==> config.mk <==
export PLATFORM = asap7
export DESIGN_NAME = mode_sequencer_flat
export DESIGN_NICKNAME = d
export VERILOG_FILES = /design/src/rtl/fantasy_pkg.sv /design/src/rtl/mode_sequencer_if.sv /design/src/rtl/frame_tick.sv /design/src/rtl/mode_sequencer.sv /design/src/flat_wrapper.sv
export SDC_FILE = /design/constraint.sdc
export NUM_CORES = 1
export LEC_CHECK = 0
export ABC_AREA = 1
export BUFFER_PORTS_ARGS = -buffer_cell BUFx2_ASAP7_75t_R
export CAP_MARGIN = 25
export CORE_ASPECT_RATIO = 0.8
export CORE_MARGIN = 2.5
export CORE_UTILIZATION = 45
export CORNER = TC
export DETAILED_ROUTE_END_ITERATION = 8
export PLACE_DENSITY_LB_ADDON = 0.3
export SLEW_MARGIN = 10
export SYNTH_ARGS = -nofsm -noshare
export SYNTH_HDL_FRONTEND = slang
export SYNTH_HIERARCHICAL = 1
export SYNTH_MINIMUM_KEEP_SIZE = 0
export SYNTH_SLANG_ARGS = --single-unit
==> constraint.sdc <==
# times in ps, capacitances in fF
create_clock -name vout_clk_i -period 510 [get_ports vout_clk_i]
set_clock_uncertainty 15 [all_clocks]
set_input_delay 51 -clock vout_clk_i [delete_from_list [all_inputs] [get_ports vout_clk_i]]
set_output_delay 51 -clock vout_clk_i [all_outputs]
set_load 2 [all_outputs]
==> src/rtl/fantasy_pkg.sv <==
// Shared definitions for the output-mode control path: mode codes,
// sequencer FSM encoding and the status LED mapping.
package fantasy_pkg;

   typedef logic [2:0] mode_t;

   localparam mode_t DIRECT    = 3'd0;
   localparam mode_t INV       = 3'd1;
   localparam mode_t BLK_DARK  = 3'd2;
   localparam mode_t BLK_LIGHT = 3'd3;

   typedef enum logic [1:0] {
      ST_IDLE = 2'd0,   // target equals committed mode, no lockout
      ST_PEND = 2'd1,   // target differs, waiting for the next frame tick
      ST_LOCK = 2'd2    // post-switch lockout, counting frames down
   } state_t;

   // LED layout {inv, cycle, pending, block}
   function automatic logic [3:0] led_enc(mode_t m, logic c, logic p);
      logic [3:0] led;
      case (m)
         DIRECT:    led = {1'b0, c, p, 1'b0};
         INV:       led = {1'b1, c, p, 1'b0};
         BLK_DARK:  led = {1'b0, c, p, 1'b1};
         BLK_LIGHT: led = {1'b1, c, p, 1'b1};
         default:   led = {1'b0, c, p, 1'b0};
      endcase
      return led;
   endfunction

endpackage

==> src/rtl/mode_sequencer_if.sv <==
// Button / vsync inputs and mode / status outputs of the mode sequencer.
interface mode_sequencer_if;
   import fantasy_pkg::*;

   logic        vs_i;
   logic [3:0]  press_i;
   logic        hold_override_i;
   mode_t       mode_o;
   mode_t       mode_x_o;
   logic        pending_o;
   logic        cycle_o;
   logic [3:0]  led_o;

   modport master (
      output vs_i, press_i, hold_override_i,
      input  mode_o, mode_x_o, pending_o, cycle_o, led_o
   );

   modport slave (
      input  vs_i, press_i, hold_override_i,
      output mode_o, mode_x_o, pending_o, cycle_o, led_o
   );

endinterface

==> src/rtl/frame_tick.sv <==
// Vsync rising-edge detector. The history flop resets high so a vsync
// that is already high when reset releases does not produce a tick.
module frame_tick (
   input  logic clk_i,
   input  logic rst_n,
   input  logic vs_i,
   output logic tick_o
);

   logic vs_q;

   // Remember last cycle's vsync level.
   always_ff @(posedge clk_i or negedge rst_n) begin
      if (!rst_n) vs_q <= 1'b1;
      else        vs_q <= vs_i;
   end

   assign tick_o = vs_i & ~vs_q;

endmodule

==> src/rtl/mode_sequencer.sv <==
// Frame-synchronous display mode sequencer: buttons edit a target mode,
// which is committed only on a vsync tick, followed by a frame lockout.
// An optional auto-cycle steps the target every CYCLE_FRAMES frames.
module mode_sequencer
   import fantasy_pkg::*;
#(
   parameter int unsigned MIN_FRAMES   = 4,
   parameter int unsigned CYCLE_FRAMES = 120,
   parameter mode_t       RESET_MODE   = BLK_DARK
) (
   input  logic             vout_clk_i,
   input  logic             rst_n,
   mode_sequencer_if.slave  bus
);

   localparam int FW = $clog2(CYCLE_FRAMES);
   localparam int LW = (MIN_FRAMES == 0) ? 1 : $clog2(MIN_FRAMES + 1);
   localparam logic [FW-1:0] FCNT_LAST = FW'(CYCLE_FRAMES - 1);
   localparam logic [LW-1:0] LCNT_INIT = LW'(MIN_FRAMES);
   localparam logic [1:0]    RST_MODE2 = RESET_MODE[1:0];

   logic          tick;
   logic          wrap;
   logic          p_blk, p_inv;
   state_t        state_q, state_d;
   logic [1:0]    tgt_q, tgt_d;
   logic [1:0]    mode_q, mode_d;
   logic          cyc_q, cyc_d;
   logic [FW-1:0] fcnt_q, fcnt_d;
   logic [LW-1:0] lcnt_q, lcnt_d;
   logic          pend_q;
   logic [3:0]    led_q;
   logic          unused_press0;

   assign unused_press0 = bus.press_i[0];
   assign p_blk = bus.press_i[1];
   assign p_inv = bus.press_i[2];

   frame_tick u_tick (
      .clk_i  (vout_clk_i),
      .rst_n  (rst_n),
      .vs_i   (bus.vs_i),
      .tick_o (tick)
   );

   // Target, auto-cycle enable and frame counter next-state.
   always_comb begin
      wrap  = tick & (fcnt_q == FCNT_LAST);
      cyc_d = cyc_q ^ bus.press_i[3];
      // A manual mode change takes the sequencer out of demo mode.
      if (cyc_q & (p_blk | p_inv)) cyc_d = 1'b0;

      fcnt_d = fcnt_q;
      if (cyc_d & ~cyc_q) fcnt_d = '0;
      else if (tick)      fcnt_d = wrap ? '0 : fcnt_q + FW'(1);

      tgt_d = tgt_q;
      if (p_blk | p_inv)     tgt_d = tgt_q ^ {p_blk, p_inv};
      else if (wrap & cyc_q) tgt_d = tgt_q + 2'd1;
   end

   // Commit FSM: commits the pre-update target on a tick, then locks out.
   always_comb begin
      state_d = state_q;
      mode_d  = mode_q;
      lcnt_d  = lcnt_q;
      case (state_q)
         ST_IDLE: begin
            if (tgt_d != mode_q) state_d = ST_PEND;
         end
         ST_PEND: begin
            if (tick) begin
               mode_d = tgt_q;
               if (MIN_FRAMES > 0) begin
                  lcnt_d  = LCNT_INIT;
                  state_d = ST_LOCK;
               end else begin
                  state_d = (tgt_d != tgt_q) ? ST_PEND : ST_IDLE;
               end
            end else if (tgt_d == mode_q) begin
               state_d = ST_IDLE;
            end
         end
         ST_LOCK: begin
            if (tick) begin
               lcnt_d = lcnt_q - LW'(1);
               if (lcnt_q == LW'(1))
                  state_d = (tgt_d != mode_q) ? ST_PEND : ST_IDLE;
            end
         end
         default: state_d = ST_IDLE;
      endcase
   end

   // State registers; status flags lag the target by one cycle.
   always_ff @(posedge vout_clk_i or negedge rst_n) begin
      if (!rst_n) begin
         state_q <= ST_IDLE;
         tgt_q   <= RST_MODE2;
         mode_q  <= RST_MODE2;
         cyc_q   <= 1'b0;
         fcnt_q  <= '0;
         lcnt_q  <= '0;
         pend_q  <= 1'b0;
         led_q   <= led_enc(RESET_MODE, 1'b0, 1'b0);
      end else begin
         state_q <= state_d;
         tgt_q   <= tgt_d;
         mode_q  <= mode_d;
         cyc_q   <= cyc_d;
         fcnt_q  <= fcnt_d;
         lcnt_q  <= lcnt_d;
         pend_q  <= (tgt_q != mode_q);
         led_q   <= led_enc({1'b0, mode_q}, cyc_q, tgt_q != mode_q);
      end
   end

   assign bus.mode_o    = {1'b0, mode_q};
   assign bus.mode_x_o  = bus.hold_override_i ? DIRECT : {1'b0, mode_q};
   assign bus.pending_o = pend_q;
   assign bus.cycle_o   = cyc_q;
   assign bus.led_o     = led_q;

endmodule
==> src/flat_wrapper.sv <==
// flat-port wrapper written by rule: the top's interface ports become plain ports
module mode_sequencer_flat import fantasy_pkg::*;
#(
   parameter int unsigned MIN_FRAMES   = 4,
   parameter int unsigned CYCLE_FRAMES = 120,
   parameter mode_t       RESET_MODE   = BLK_DARK
)
  (vout_clk_i, rst_n, bus_vs_i, bus_press_i, bus_hold_override_i, bus_mode_o, bus_mode_x_o, bus_pending_o, bus_cycle_o, bus_led_o);
  mode_sequencer_if bus_i ();
  input  logic vout_clk_i;
  input  logic rst_n;
  input wire logic [$bits(bus_i.vs_i)-1:0] bus_vs_i;
  input wire logic [$bits(bus_i.press_i)-1:0] bus_press_i;
  input wire logic [$bits(bus_i.hold_override_i)-1:0] bus_hold_override_i;
  output wire logic [$bits(bus_i.mode_o)-1:0] bus_mode_o;
  output wire logic [$bits(bus_i.mode_x_o)-1:0] bus_mode_x_o;
  output wire logic [$bits(bus_i.pending_o)-1:0] bus_pending_o;
  output wire logic [$bits(bus_i.cycle_o)-1:0] bus_cycle_o;
  output wire logic [$bits(bus_i.led_o)-1:0] bus_led_o;
  assign bus_i.vs_i = bus_vs_i;
  assign bus_i.press_i = bus_press_i;
  assign bus_i.hold_override_i = bus_hold_override_i;
  assign bus_mode_o = bus_i.mode_o;
  assign bus_mode_x_o = bus_i.mode_x_o;
  assign bus_pending_o = bus_i.pending_o;
  assign bus_cycle_o = bus_i.cycle_o;
  assign bus_led_o = bus_i.led_o;
  mode_sequencer #(.MIN_FRAMES(MIN_FRAMES), .CYCLE_FRAMES(CYCLE_FRAMES), .RESET_MODE(RESET_MODE)) u_core (.vout_clk_i(vout_clk_i), .rst_n(rst_n), .bus(bus_i));
endmodule
==> results.md, run 1 <==
- Type of the worst setup path: reg -> reg
- Compound-gate portion of the synthesized area: 0.09151
- Critical path startpoint category: flip-flop
- CTS resizes: 0
- Crit path arrival time: 280 ps
- Die Height: 10.58 um
- Post-CTS setup buffer count: 0
- Hold Crit Depth: 3
- Finish-stage setup viols: 0
- Setup TNS: 0 ps
- GRT Resource Usage Total: 0.02738
- Post-synth cell types: 29
- Max-Cap Viols: 0
- XOR/XNOR share of the synthesized area: 0.05657
- Post-synthesis simple-gate area fraction: 0.2779
- Critical Path Stages: 9
- Final Slew Violations: 0
- Initial drt markers: 17
- Ys Warns: 34
- Grt ovf: 0
- Critical path buffers and inverters: 1
- # IOs: 20
- Hold Crit Class: in -> reg
- Worst-Skew Late Latency: 48 ps
- Fin crit share: 0.5129
- Router iterations before antenna repair: 2
- Asr flop ratio synth: 1.000
- Fill count: 196
- Clk buf depth: 2
- I/O Buffers: 16
- CP Max Fanout: 8
- Gate Count Post-Synth: 122
- Vias in the first global route: 987
- Drt wl/cell: 1.387 um
- Critical-path cell with the highest stage delay: DFFASRHQNx1
- Critical Path, Cell by Cell: AND2x4 > INVx8 > NOR2x2 > NAND2x2 > NOR2x2 > AOI21x1 > XOR2x1 > OAI21x1 > OAI21x1
- First-pass GRT wire length: 450 um
- Clk pin slew, worst setup/hold paths: 35 ps
- Area grow syn2layout: 18.47%
- Main synth FF type: DFFASRHQNx1
- Dpl hpwl: 227.3 um
- Largest net degree at the start of global routing: 23
- Number of antenna cells inserted: 0
- Fmax: 3823 MHz
- WL M2: 119 um
- Non-Filler Instances: 199
- Yosys top cell by area: DFFASRHQNx1
- P_leak: 12.70 nW
- Routed wl M3: 119 um
- CTS tree: done
- Measured slew at the worst slew-check pin: 108.4 ps
- List of most frequent post-synthesis cells: DFFASRHQNx1, INVx1, NOR2x1
- Die Span X: 11.98 um
- Post-route DRC violation count: 0
- Final hold vios: 0
- Starting Density: 0.4942
- Via count: 1066
- Most common cell in the netlist: DFFASRHQNx1
- Share of layout cells above drive strength 1: 0.2671
- Mapped Area: 17.53 sq um
- Pwr/cell area: 8515 nW/um^2
- H-Tree Depth: 1
- Post-layout nets: 170
- Die area: 126.7 sq um
- Worst relative slew slack: 0.6612
- Crit path largest cell delay: 65 ps
- Post-synthesis sequential area ratio: 0.4759
- Placer congestion estimate: 0.4797
- CP endpoint kind: flip-flop
- Top post-synthesis cells by area: DFFASRHQNx1, NOR2x1, AND3x1, INVx1, NAND2x1
- RSZ-0062 raised after global routing: false
- R2R depth: 9
- Clk sinks: 22
- Yosys reg bits: 22
- Adder-Cell Fraction of Synth Area: 0
- Vias/cell: 5.357
- Row cnt: 19
- Worst endpoint required time: 528 ps
- ANT nets after route: 0
- Fin crit period: 261.6 ps
- Root Buffer: BUFx2
- Yosys top cell area share: 0.4759
- Core Area: 35.46 sq um
- Routed WL: 276 um
- Num CTS Buffers: 3
- Cells after DPL: 192
- Post-CTS Hold Fix Bufs: 2
- Delay-heaviest family, CP: simple AND/OR/NAND/NOR gates
- M4 WL: 24 um
- Largest family of logic cells by synthesized area: simple AND/OR/NAND/NOR gates
- Outcome: finished, final reports clean
- VDD IR-drop max: 0.001919 V
- Average cell area after synthesis: 0.1436 sq um
==> logic make-up after synthesis <==
kind of cell           count (synthesis)
AO/OA/AOI/OAI                         15
XOR/XNOR                               6
flip-flops                            22
AND/OR/NAND/NOR                       50
other                                  3
buffers and inverters                 26
==> placed cells by master (no fill, tap or decap), types with 2 or more instances in the layout <==
cell	instances
BUFx2	22
DFFASRHQNx1	22
TIEHIx1	22
INVx1	20
NOR2x1	14
AND3x1	10
NAND2x1	10
AND2x2	4
AO21x1	4
AOI21x1	3
OAI21x1	3
NOR2x2	2
NAND2x2	2
XOR2x2	2
XNOR2x2	2
OA21x2	2
XOR2x1	2
OR2x2	2
OR3x1	2
AO32x1	2
TIELOx1	2
==> layer usage <==
layer,GRT usage,share of wire,vias up
M1,-,-,422
M2,0.06362,0.43,588
M3,0.04776,0.43,44
M4,0.01385,0.087,12
M5,0.008409,0.040,0
M6,0,0,0
M7,0,0,-
==> stage by stage <==
stage / power [mW] / util / setup slack, ps / hold slack [ps] / cell area, sq um
after floorplan: 0.1371 / - / 250.2 / 9.332 / 18.44
after global placement: 0.1504 / 0.5683 / 241.8 / 43.29 / 20.15
after detailed placement: 0.1517 / 0.5683 / 239.4 / 43.41 / 20.15
after CTS: 0.1791 / 0.5835 / 246.8 / 0.3035 / 20.69
after global routing: 0.1850 / 0.5855 / 237.0 / 2.138 / 20.76
final: 0.1768 / 0.5855 / 248.4 / 5.975 / 20.76
==> layout make-up <==
type | count | area [sq um] | area share
Clock buffer | 4 | 0.3937 | 0.01896
Tie cell | 24 | 1.050 | 0.05056
Tap cell | 38 | 1.108 | 0.05337
Timing Repair Buffer | 19 | 1.385 | 0.06671
Multi-Input combinational cell | 71 | 7.465 | 0.3596
Sequential cell | 22 | 8.340 | 0.4017
Inverter | 21 | 1.021 | 0.04916
==> flip-flops by register name, indices dropped and copies added (netlist names) <==
register,cells
u_core/lcnt_q,3
u_core/bus.cycle_o,1
u_core/fcnt_q,7
u_core/state_q,2
u_core/bus.led_o,4
u_core/u_tick/vs_q,1
u_core/tgt_q,2
u_core/mode_q,2
==> tightest hold or removal path, stage by stage <==
cell and delay [ps]:
BUFx2 14, OR4x1 16, NAND2x1 7
==> path summary, 6_finish.rpt <==
check | start | to | slack (ps)
min in group asynchronous | rst_n | u_core/lcnt_q[1] | 8
max in group asynchronous | rst_n | u_core/bus.led_o[0] | 411
setup reg to reg | u_core/u_tick/vs_q | u_core/state_q[0] | 248
hold reg to reg | u_core/bus.cycle_o | u_core/bus.led_o[2] | 45
hold / removal | bus_press_i[3] | u_core/bus.cycle_o | 6
setup / recovery | u_core/u_tick/vs_q | u_core/state_q[0] | 248
==> power breakdown <==
group,internal [mW],leakage (nW),switching [mW],total (mW)
clock,0.0127,0.443,0.0150,0.0276
combinational,0.0369,8.60,0.0391,0.0760
sequential,0.0612,3.66,0.0119,0.0732
Note: power is estimated with default switching activity, not from simulation.
==> inputs of run 2 (changes only) <==
==> constraint.sdc (replaced) <==
# times in ps, capacitances in fF
create_clock -name vout_clk_i -period 235 [get_ports vout_clk_i]
set_clock_uncertainty 15 [all_clocks]
set_input_delay 23.5 -clock vout_clk_i [delete_from_list [all_inputs] [get_ports vout_clk_i]]
set_output_delay 23.5 -clock vout_clk_i [all_outputs]
set_load 2 [all_outputs]
==> run 2 against run 1 <==
- the flow now finishes with violations (setup timing)
- fmax up 5.5%
- worst hold slack got worse by 0.80 ps
- global-route usage increased by 0.52 points
- clock power increased by 120%
- combinational power grew to 2.6 times the previous value
- total power grew 130%
- flip-flop and latch count did not move
- cell area grew 16%
- cell count is 17% higher
- first-iteration DRC count increased by 41%
- sequential share of layout area shrank 5.4 points
==> results.md, run 2 (synthesis gave the netlist of run 1 again) <==
- Most common cell after layout, fill and taps aside: BUFx2
- Clk pin slew, worst setup/hold paths: 37 ps (was 35 ps)
- Dpl hpwl: 256.4 um (was 227.3 um)
- Largest register FFs: 7 (unchanged)
- Die area: 126.7 sq um (unchanged)
- Crit path arrival time: 264 ps (was 280 ps)
- Setup TNS: -33.79 ps (was 0 ps)
- Worst Slack Setup Final: -12.90 ps (was 248.4 ps)
- Power Total: 0.4117 mW (was 0.1768 mW)
- Area grow syn2layout: 37.02% (was 18.47%)
- Crit path largest cell delay: 64 ps (was 65 ps)
- Grt ovf: 0 (unchanged)
- Post-layout util: 0.6772 (was 0.5855)
- Initial drt markers: 24 (was 17)
- Num CTS Buffers: 3 (unchanged)
- Number of antenna cells inserted: 0 (unchanged)
- Cells after DPL: 211 (was 192)
- Fmax: 4034 MHz (was 3823 MHz)
- Finish-stage setup viols: 3 (was 0)
- Router iterations before antenna repair: 2 (unchanged)
- Placer congestion estimate: 0.4907 (was 0.4797)
- # IOs: 20 (unchanged)
- Worst endpoint required time: 251 ps (was 528 ps)
- Critical Path, Cell by Cell: AND2x4 > INVx8 > NOR2x2 > NAND2x2 > NOR2x2 > AOI21x1 > XOR2x1 > OAI21x1 > OAI21x1 (unchanged)
- Critical-path cell with the highest stage delay: DFFASRHQNx1 (unchanged)
- Clock power share: 0.144 (was 0.156)
- Critical path startpoint category: flip-flop (unchanged)
- Type of the worst setup path: reg -> reg (unchanged)
- GRT Resource Usage Total: 0.03255 (was 0.02738)
- Final Slew Violations: 0 (unchanged)
- Share of layout cells above drive strength 1: 0.4205 (was 0.2671)
- Post-layout nets: 204 (was 170)
- Multi-input gate area: 7.757 sq um (was 7.465 sq um)
- P_int: 0.2602 mW (was 0.1108 mW)
- Die Span X: 11.98 um (unchanged)
- Failing checks: setup timing
- Sequential share of power: 0.377 (was 0.414)
- Clk sinks: 22 (unchanged)
- Worst-Skew Late Latency: 48 ps (about the same)
- Root Buffer: BUFx2 (unchanged)
- NetSw: 0.1515 mW (was 0.06597 mW)
- Measured slew at the worst slew-check pin: 96.46 ps (was 108.4 ps)
- Via count: 1223 (was 1066)
- Register area: 8.340 sq um (unchanged)
- Starting Density: 0.4942 (unchanged)
- Hold Crit Class: in -> reg (unchanged)
- Vias/cell: 5.249 (was 5.357)
- Largest net degree at the start of global routing: 22 (was 23)
- Drt wl/cell: 1.382 um (was 1.387 um)
- ANT nets after route: 0 (unchanged)
- Worst relative slew slack: 0.6986 (was 0.6612)
- Delay-heaviest family, CP: simple AND/OR/NAND/NOR gates (unchanged)
- Place WS: -13.73 ps (was 239.4 ps)
- Fin crit period: 247.9 ps (was 261.6 ps)
- CTS tree: done (unchanged)
- Max-Cap Viols: 0 (unchanged)
- Final hold vios: 0 (unchanged)
- Switch share: 0.3681 (was 0.3731)
- Die Height: 10.58 um (unchanged)
- Core Area: 35.46 sq um (unchanged)
- P_leak: 18.01 nW (was 12.70 nW)
- First-pass GRT wire length: 550 um (was 450 um)
- Post-route DRC violation count: 0 (unchanged)
- RSZ-0062 raised after global routing: true (was false)
- Vias in the first global route: 1190 (was 987)
- Critical path buffers and inverters: 1 (unchanged)
- Most frequent cells in the layout: BUFx2, BUFx3, DFFASRHQNx1, TIEHIx1, INVx1 (was BUFx2, DFFASRHQNx1, TIEHIx1, INVx1, NOR2x1)
- I/O Buffers: 16 (unchanged)
- Top reg by flops: u_core/fcnt_q (unchanged)
- CP endpoint kind: flip-flop (unchanged)
- Row cnt: 19 (unchanged)
- Routed WL: 322 um (was 276 um)
- Non-Filler Instances: 233 (was 199)
- Combinational Power Share: 0.478 (was 0.430)
- Outcome: complete, but fails checks (was finished, final reports clean)
- Clk buf depth: 2 (unchanged)
- H-Tree Depth: 1 (unchanged)
- Fill count: 196 (unchanged)
- Pwr/cell area: 17150 nW/um^2 (was 8515 nW/um^2)
- Fin crit share: 1.055 (was 0.5129)
- VDD IR-drop max: 0.005491 V (was 0.001919 V)
- CP Max Fanout: 3 (was 8)
==> run 2: cell count changes in the layout (fill, tap and decap cells not counted), moves of 3 or more <==
cell,previous run,this run
NOR2x2,2,5
BUFx3,0,23
BUFx2,22,31
NOR2x1,14,11
==> run 2: cell type report <==
type | instances | share of cell area
timing repair buffer | 53 | 0.1797
inverter | 21 | 0.04372
tap | 38 | 0.04614
clock buffer | 4 | 0.01639
multi-input combinational | 71 | 0.3230
sequential | 22 | 0.3473
tie | 24 | 0.04372
==> run 2: per-stage QoR <==
step	area, sq um	hold WS (ps)
finish	24.01	5.175
detailed placement	21.96	16.60
global route	24.01	3.708
CTS	23.72	4.187
global placement	21.96	16.43
floorplan	18.53	-18.17
==> run 2: tightest hold or removal path: stages <==
cell	delay [ps]
BUFx2	18
AOI21x1	12
XOR2x1	15
OAI21x1	14
OAI21x1	6
==> run 2: power groups by stage <==
stage	Clock, mW	Sequential (mW)	Combinational, mW
floorplan	0	0.160	0.138
CTS	0.0609	0.155	0.197
finish	0.0594	0.155	0.197
global placement	0	0.158	0.187
global route	0.0633	0.157	0.207
detailed placement	0	0.159	0.190
==> run 2: path summary, 6_finish.rpt <==
check	startpoint	slack, ps	cells after the start	endpoint
max in group asynchronous	rst_n	120	5	u_core/mode_q[1]
worst max-delay path	u_core/u_tick/vs_q	-13	9	u_core/state_q[0]
worst max register to register	u_core/u_tick/vs_q	-13	9	u_core/state_q[0]
worst min register to register	u_core/bus.cycle_o	46	1	u_core/bus.led_o[2]
min in group asynchronous	rst_n	10	5	u_core/u_tick/vs_q
worst min-delay path	bus_press_i[2]	5	5	u_core/state_q[0]
==> run 2: metal layers <==
metal  wire, um  part of all wire  track usage
M6            0                 0            0
M5            5             0.016     0.003881
M7            0                 0            0
M3          158              0.49      0.06609
M2          131              0.41      0.07206
M4           27             0.084      0.01447
==> run 2: repair_timing <==
item	4_1_cts	5_1_grt
gates resized for setup	1	4
hold endpoints to repair	24	0
setup buffers	5	1
pin swaps	3	7
hold buffers	12	0
setup endpoints to repair	7	10
==> inputs of run 3 (changes only) <==
--- a/config.mk
+++ b/config.mk
@@ -13,7 +13,7 @@
 export CORE_UTILIZATION = 45
 export CORNER = TC
 export DETAILED_ROUTE_END_ITERATION = 8
-export PLACE_DENSITY_LB_ADDON = 0.3
+export PLACE_DENSITY = 0.8
 export SLEW_MARGIN = 10
 export SYNTH_ARGS = -nofsm -noshare
 export SYNTH_HDL_FRONTEND = slang
==> run 3 against run 2 <==
- the run ends with hold timing, setup timing unresolved
- first-iteration DRC count decreased by 75%
- global-route usage is 0.060 points higher
- worst hold slack worse by 6.9 ps
- combinational power about the same
- clock power up 2%
==> results.md, run 3 (synthesis gave the netlist of run 1 again) <==
- Most common cell after layout, fill and taps aside: BUFx2 (unchanged)
- CP endpoint kind: flip-flop (unchanged)
- Post-DP Area: 21.78 sq um (was 21.96 sq um)
- GRT Resource Usage Total: 0.03315 (was 0.03255)
- Core Area: 35.46 sq um (unchanged)
- Largest register FFs: 7 (unchanged)
- Reg-to-reg critical path startpoint: u_core/u_tick/vs_q (unchanged)
- Post-route DRC violation count: 0 (unchanged)
- Final Cell Area: 23.68 sq um (was 24.01 sq um)
- Power Total: 0.4141 mW (was 0.4117 mW)
- Fmax: 4027 MHz (was 4034 MHz)
- Final hold vios: 6 (was 0)
- Hold slack: -1.747 ps (was 5.175 ps)
- Vias in the first global route: 1219 (was 1190)
- Pwr/cell area: 17490 nW/um^2 (was 17150 nW/um^2)
- P_int: 0.2608 mW (was 0.2602 mW)
- Dpl hpwl: 259.4 um (was 256.4 um)
- P_leak: 17.48 nW (was 18.01 nW)
- Post-layout nets: 200 (was 204)
- VDD IR-drop max: 0.005357 V (was 0.005491 V)
- Num CTS Buffers: 3 (unchanged)
- Fin crit period: 248.3 ps (was 247.9 ps)
- Crit path arrival time: 265 ps (was 264 ps)
- Clock power share: 0.147 (was 0.144)
- Initial drt markers: 6 (was 24)
- Final Slew Violations: 0 (unchanged)
- Reg-to-Reg End: u_core/state_q[0] (unchanged)
- Worst R2R Setup Slack: -13 ps (about the same)
- # IOs: 20 (unchanged)
- Row cnt: 19 (unchanged)
- Router iterations before antenna repair: 2 (unchanged)
- Starting Density: 0.4942 (unchanged)
- Type of the worst setup path: reg -> reg (unchanged)
- Switch share: 0.3703 (was 0.3681)
- Grt ovf: 0 (unchanged)
- Worst Slack Setup Final: -13.32 ps (was -12.90 ps)
- Die area: 126.7 sq um (unchanged)
- Die Span X: 11.98 um (unchanged)
- I/O Buffers: 16 (unchanged)
- Vias/cell: 5.358 (was 5.249)
- Hold Crit Class: in -> async (was in -> reg)
- Finish-stage setup viols: 3 (unchanged)
- Clk buf depth: 2 (unchanged)
- Critical path startpoint category: flip-flop (unchanged)
- Routed WL: 338 um (was 322 um)
- Max-Cap Viols: 0 (unchanged)
- Clk sinks: 22 (unchanged)
- Die Height: 10.58 um (unchanged)
- Number of antenna cells inserted: 0 (unchanged)
- CP Max Fanout: 3 (unchanged)
- Measured slew at the worst slew-check pin: 102.8 ps (was 96.46 ps)
- Area grow syn2layout: 35.11% (was 37.02%)
- Via count: 1227 (was 1223)
- Worst-Skew Late Latency: 49 ps (was 48 ps)
- Worst endpoint required time: 252 ps (was 251 ps)
- Outcome: complete, but fails checks (unchanged)
- NetSw: 0.1533 mW (was 0.1515 mW)
- Failing checks: hold timing, setup timing (was setup timing)
- First-pass GRT wire length: 559 um (was 550 um)
- Placer congestion estimate: 0.4948 (was 0.4907)
- Top reg by flops: u_core/fcnt_q (unchanged)
- CTS tree: done (unchanged)
- ANT nets after route: 0 (unchanged)
- Largest net degree at the start of global routing: 23 (was 22)
- Worst relative slew slack: 0.6789 (was 0.6986)
- H-Tree Depth: 1 (unchanged)
- RSZ-0062 raised after global routing: true (unchanged)
- Root Buffer: BUFx2 (unchanged)
- Sequential share of power: 0.374 (was 0.377)
- Drt wl/cell: 1.476 um (was 1.382 um)
- Fin crit share: 1.057 (was 1.055)
- Clk pin slew, worst setup/hold paths: 39 ps (was 37 ps)
- Share of layout cells above drive strength 1: 0.4084 (was 0.4205)
- R2R depth: 9 (unchanged)
- Most frequent cells in the layout: BUFx2, BUFx3, DFFASRHQNx1, TIEHIx1, INVx1 (unchanged)
- Combinational Power Share: 0.479 (was 0.478)
run 3: cell count changes in the layout (fill, tap and decap cells not counted), sizes merged:
cell,before,now
BUF,57,53
run 3: worst max path at each step:
stage / start / endpoint / cells past startpoint
detailed placement: u_core/fcnt_q[1] / u_core/fcnt_q[6] / 6
CTS: u_core/u_tick/vs_q / u_core/state_q[0] / 9
global route: u_core/u_tick/vs_q / u_core/state_q[0] / 9
finish: u_core/u_tick/vs_q / u_core/state_q[0] / 9
floorplan: u_core/u_tick/vs_q / u_core/state_q[0] / 10
global placement: u_core/u_tick/vs_q / u_core/state_q[0] / 9
run 3: power groups by stage:
| stage | clock, mW | combinational, mW | sequential (mW) |
|---|---|---|---|
| after floorplan | 0 | 0.138 | 0.160 |
| after global placement | 0 | 0.186 | 0.158 |
| after detailed placement | 0 | 0.190 | 0.159 |
| after CTS | 0.0610 | 0.196 | 0.156 |
| after global routing | 0.0638 | 0.209 | 0.157 |
| final | 0.0607 | 0.199 | 0.155 |
run 3: metrics by stage:
| stage | utilization | hold WS (ps) | setup TNS [ps] | setup WS (ps) | cells |
|---|---|---|---|---|---|
| final | 0.6678 | -1.747 | -26.76 | -13.32 | 229 |
| after global routing | 0.6678 | 1.774 | -68.07 | -23.63 | 229 |
| after CTS | 0.6628 | 0.8499 | -24.13 | -15.30 | 227 |
| after detailed placement | 0.6143 | 16.70 | -39.13 | -13.83 | 209 |
| after global placement | 0.6143 | 16.49 | -23.71 | -10.26 | 209 |
| after floorplan | - | -18.17 | -41.18 | -23.46 | 143 |
run 3: final cells by class:
class / instances / area [sq um]
fillers: 186 / 11.78
flip-flops and latches: 22 / 8.340
multi-input cells: 71 / 7.757
repair buffers: 49 / 3.980
well taps: 38 / 1.108
inverters: 21 / 1.050
tie cells: 24 / 1.050
clock buffers: 4 / 0.3937
run 3: metal layers:
layer,GRT usage,wire length (um),vias up,part of all wire
M1,-,-,482,-
M2,0.06729,128,677,0.38
M3,0.07212,177,61,0.52
M4,0.01539,28,7,0.083
M5,0.004204,3,0,0.0089
M6,0,0,0,0
M7,0,0,-,0
run 3: what timing repair did:
action,in CTS,in global routing
hold buffers,9,0
pin swaps,0,3
hold endpoints to repair,24,0
setup endpoints to repair,7,8
setup buffers,5,2
resized for setup,4,0
run 3: critical path: stages, from the launching register on:
cell         delay (ps)
DFFASRHQNx1          64
AND2x4               28
INVx8                 8
NOR2x2                9
NAND2x2              17
NOR2x2               14
AOI21x1              19
XOR2x1               31
OAI21x1              14
OAI21x1              13
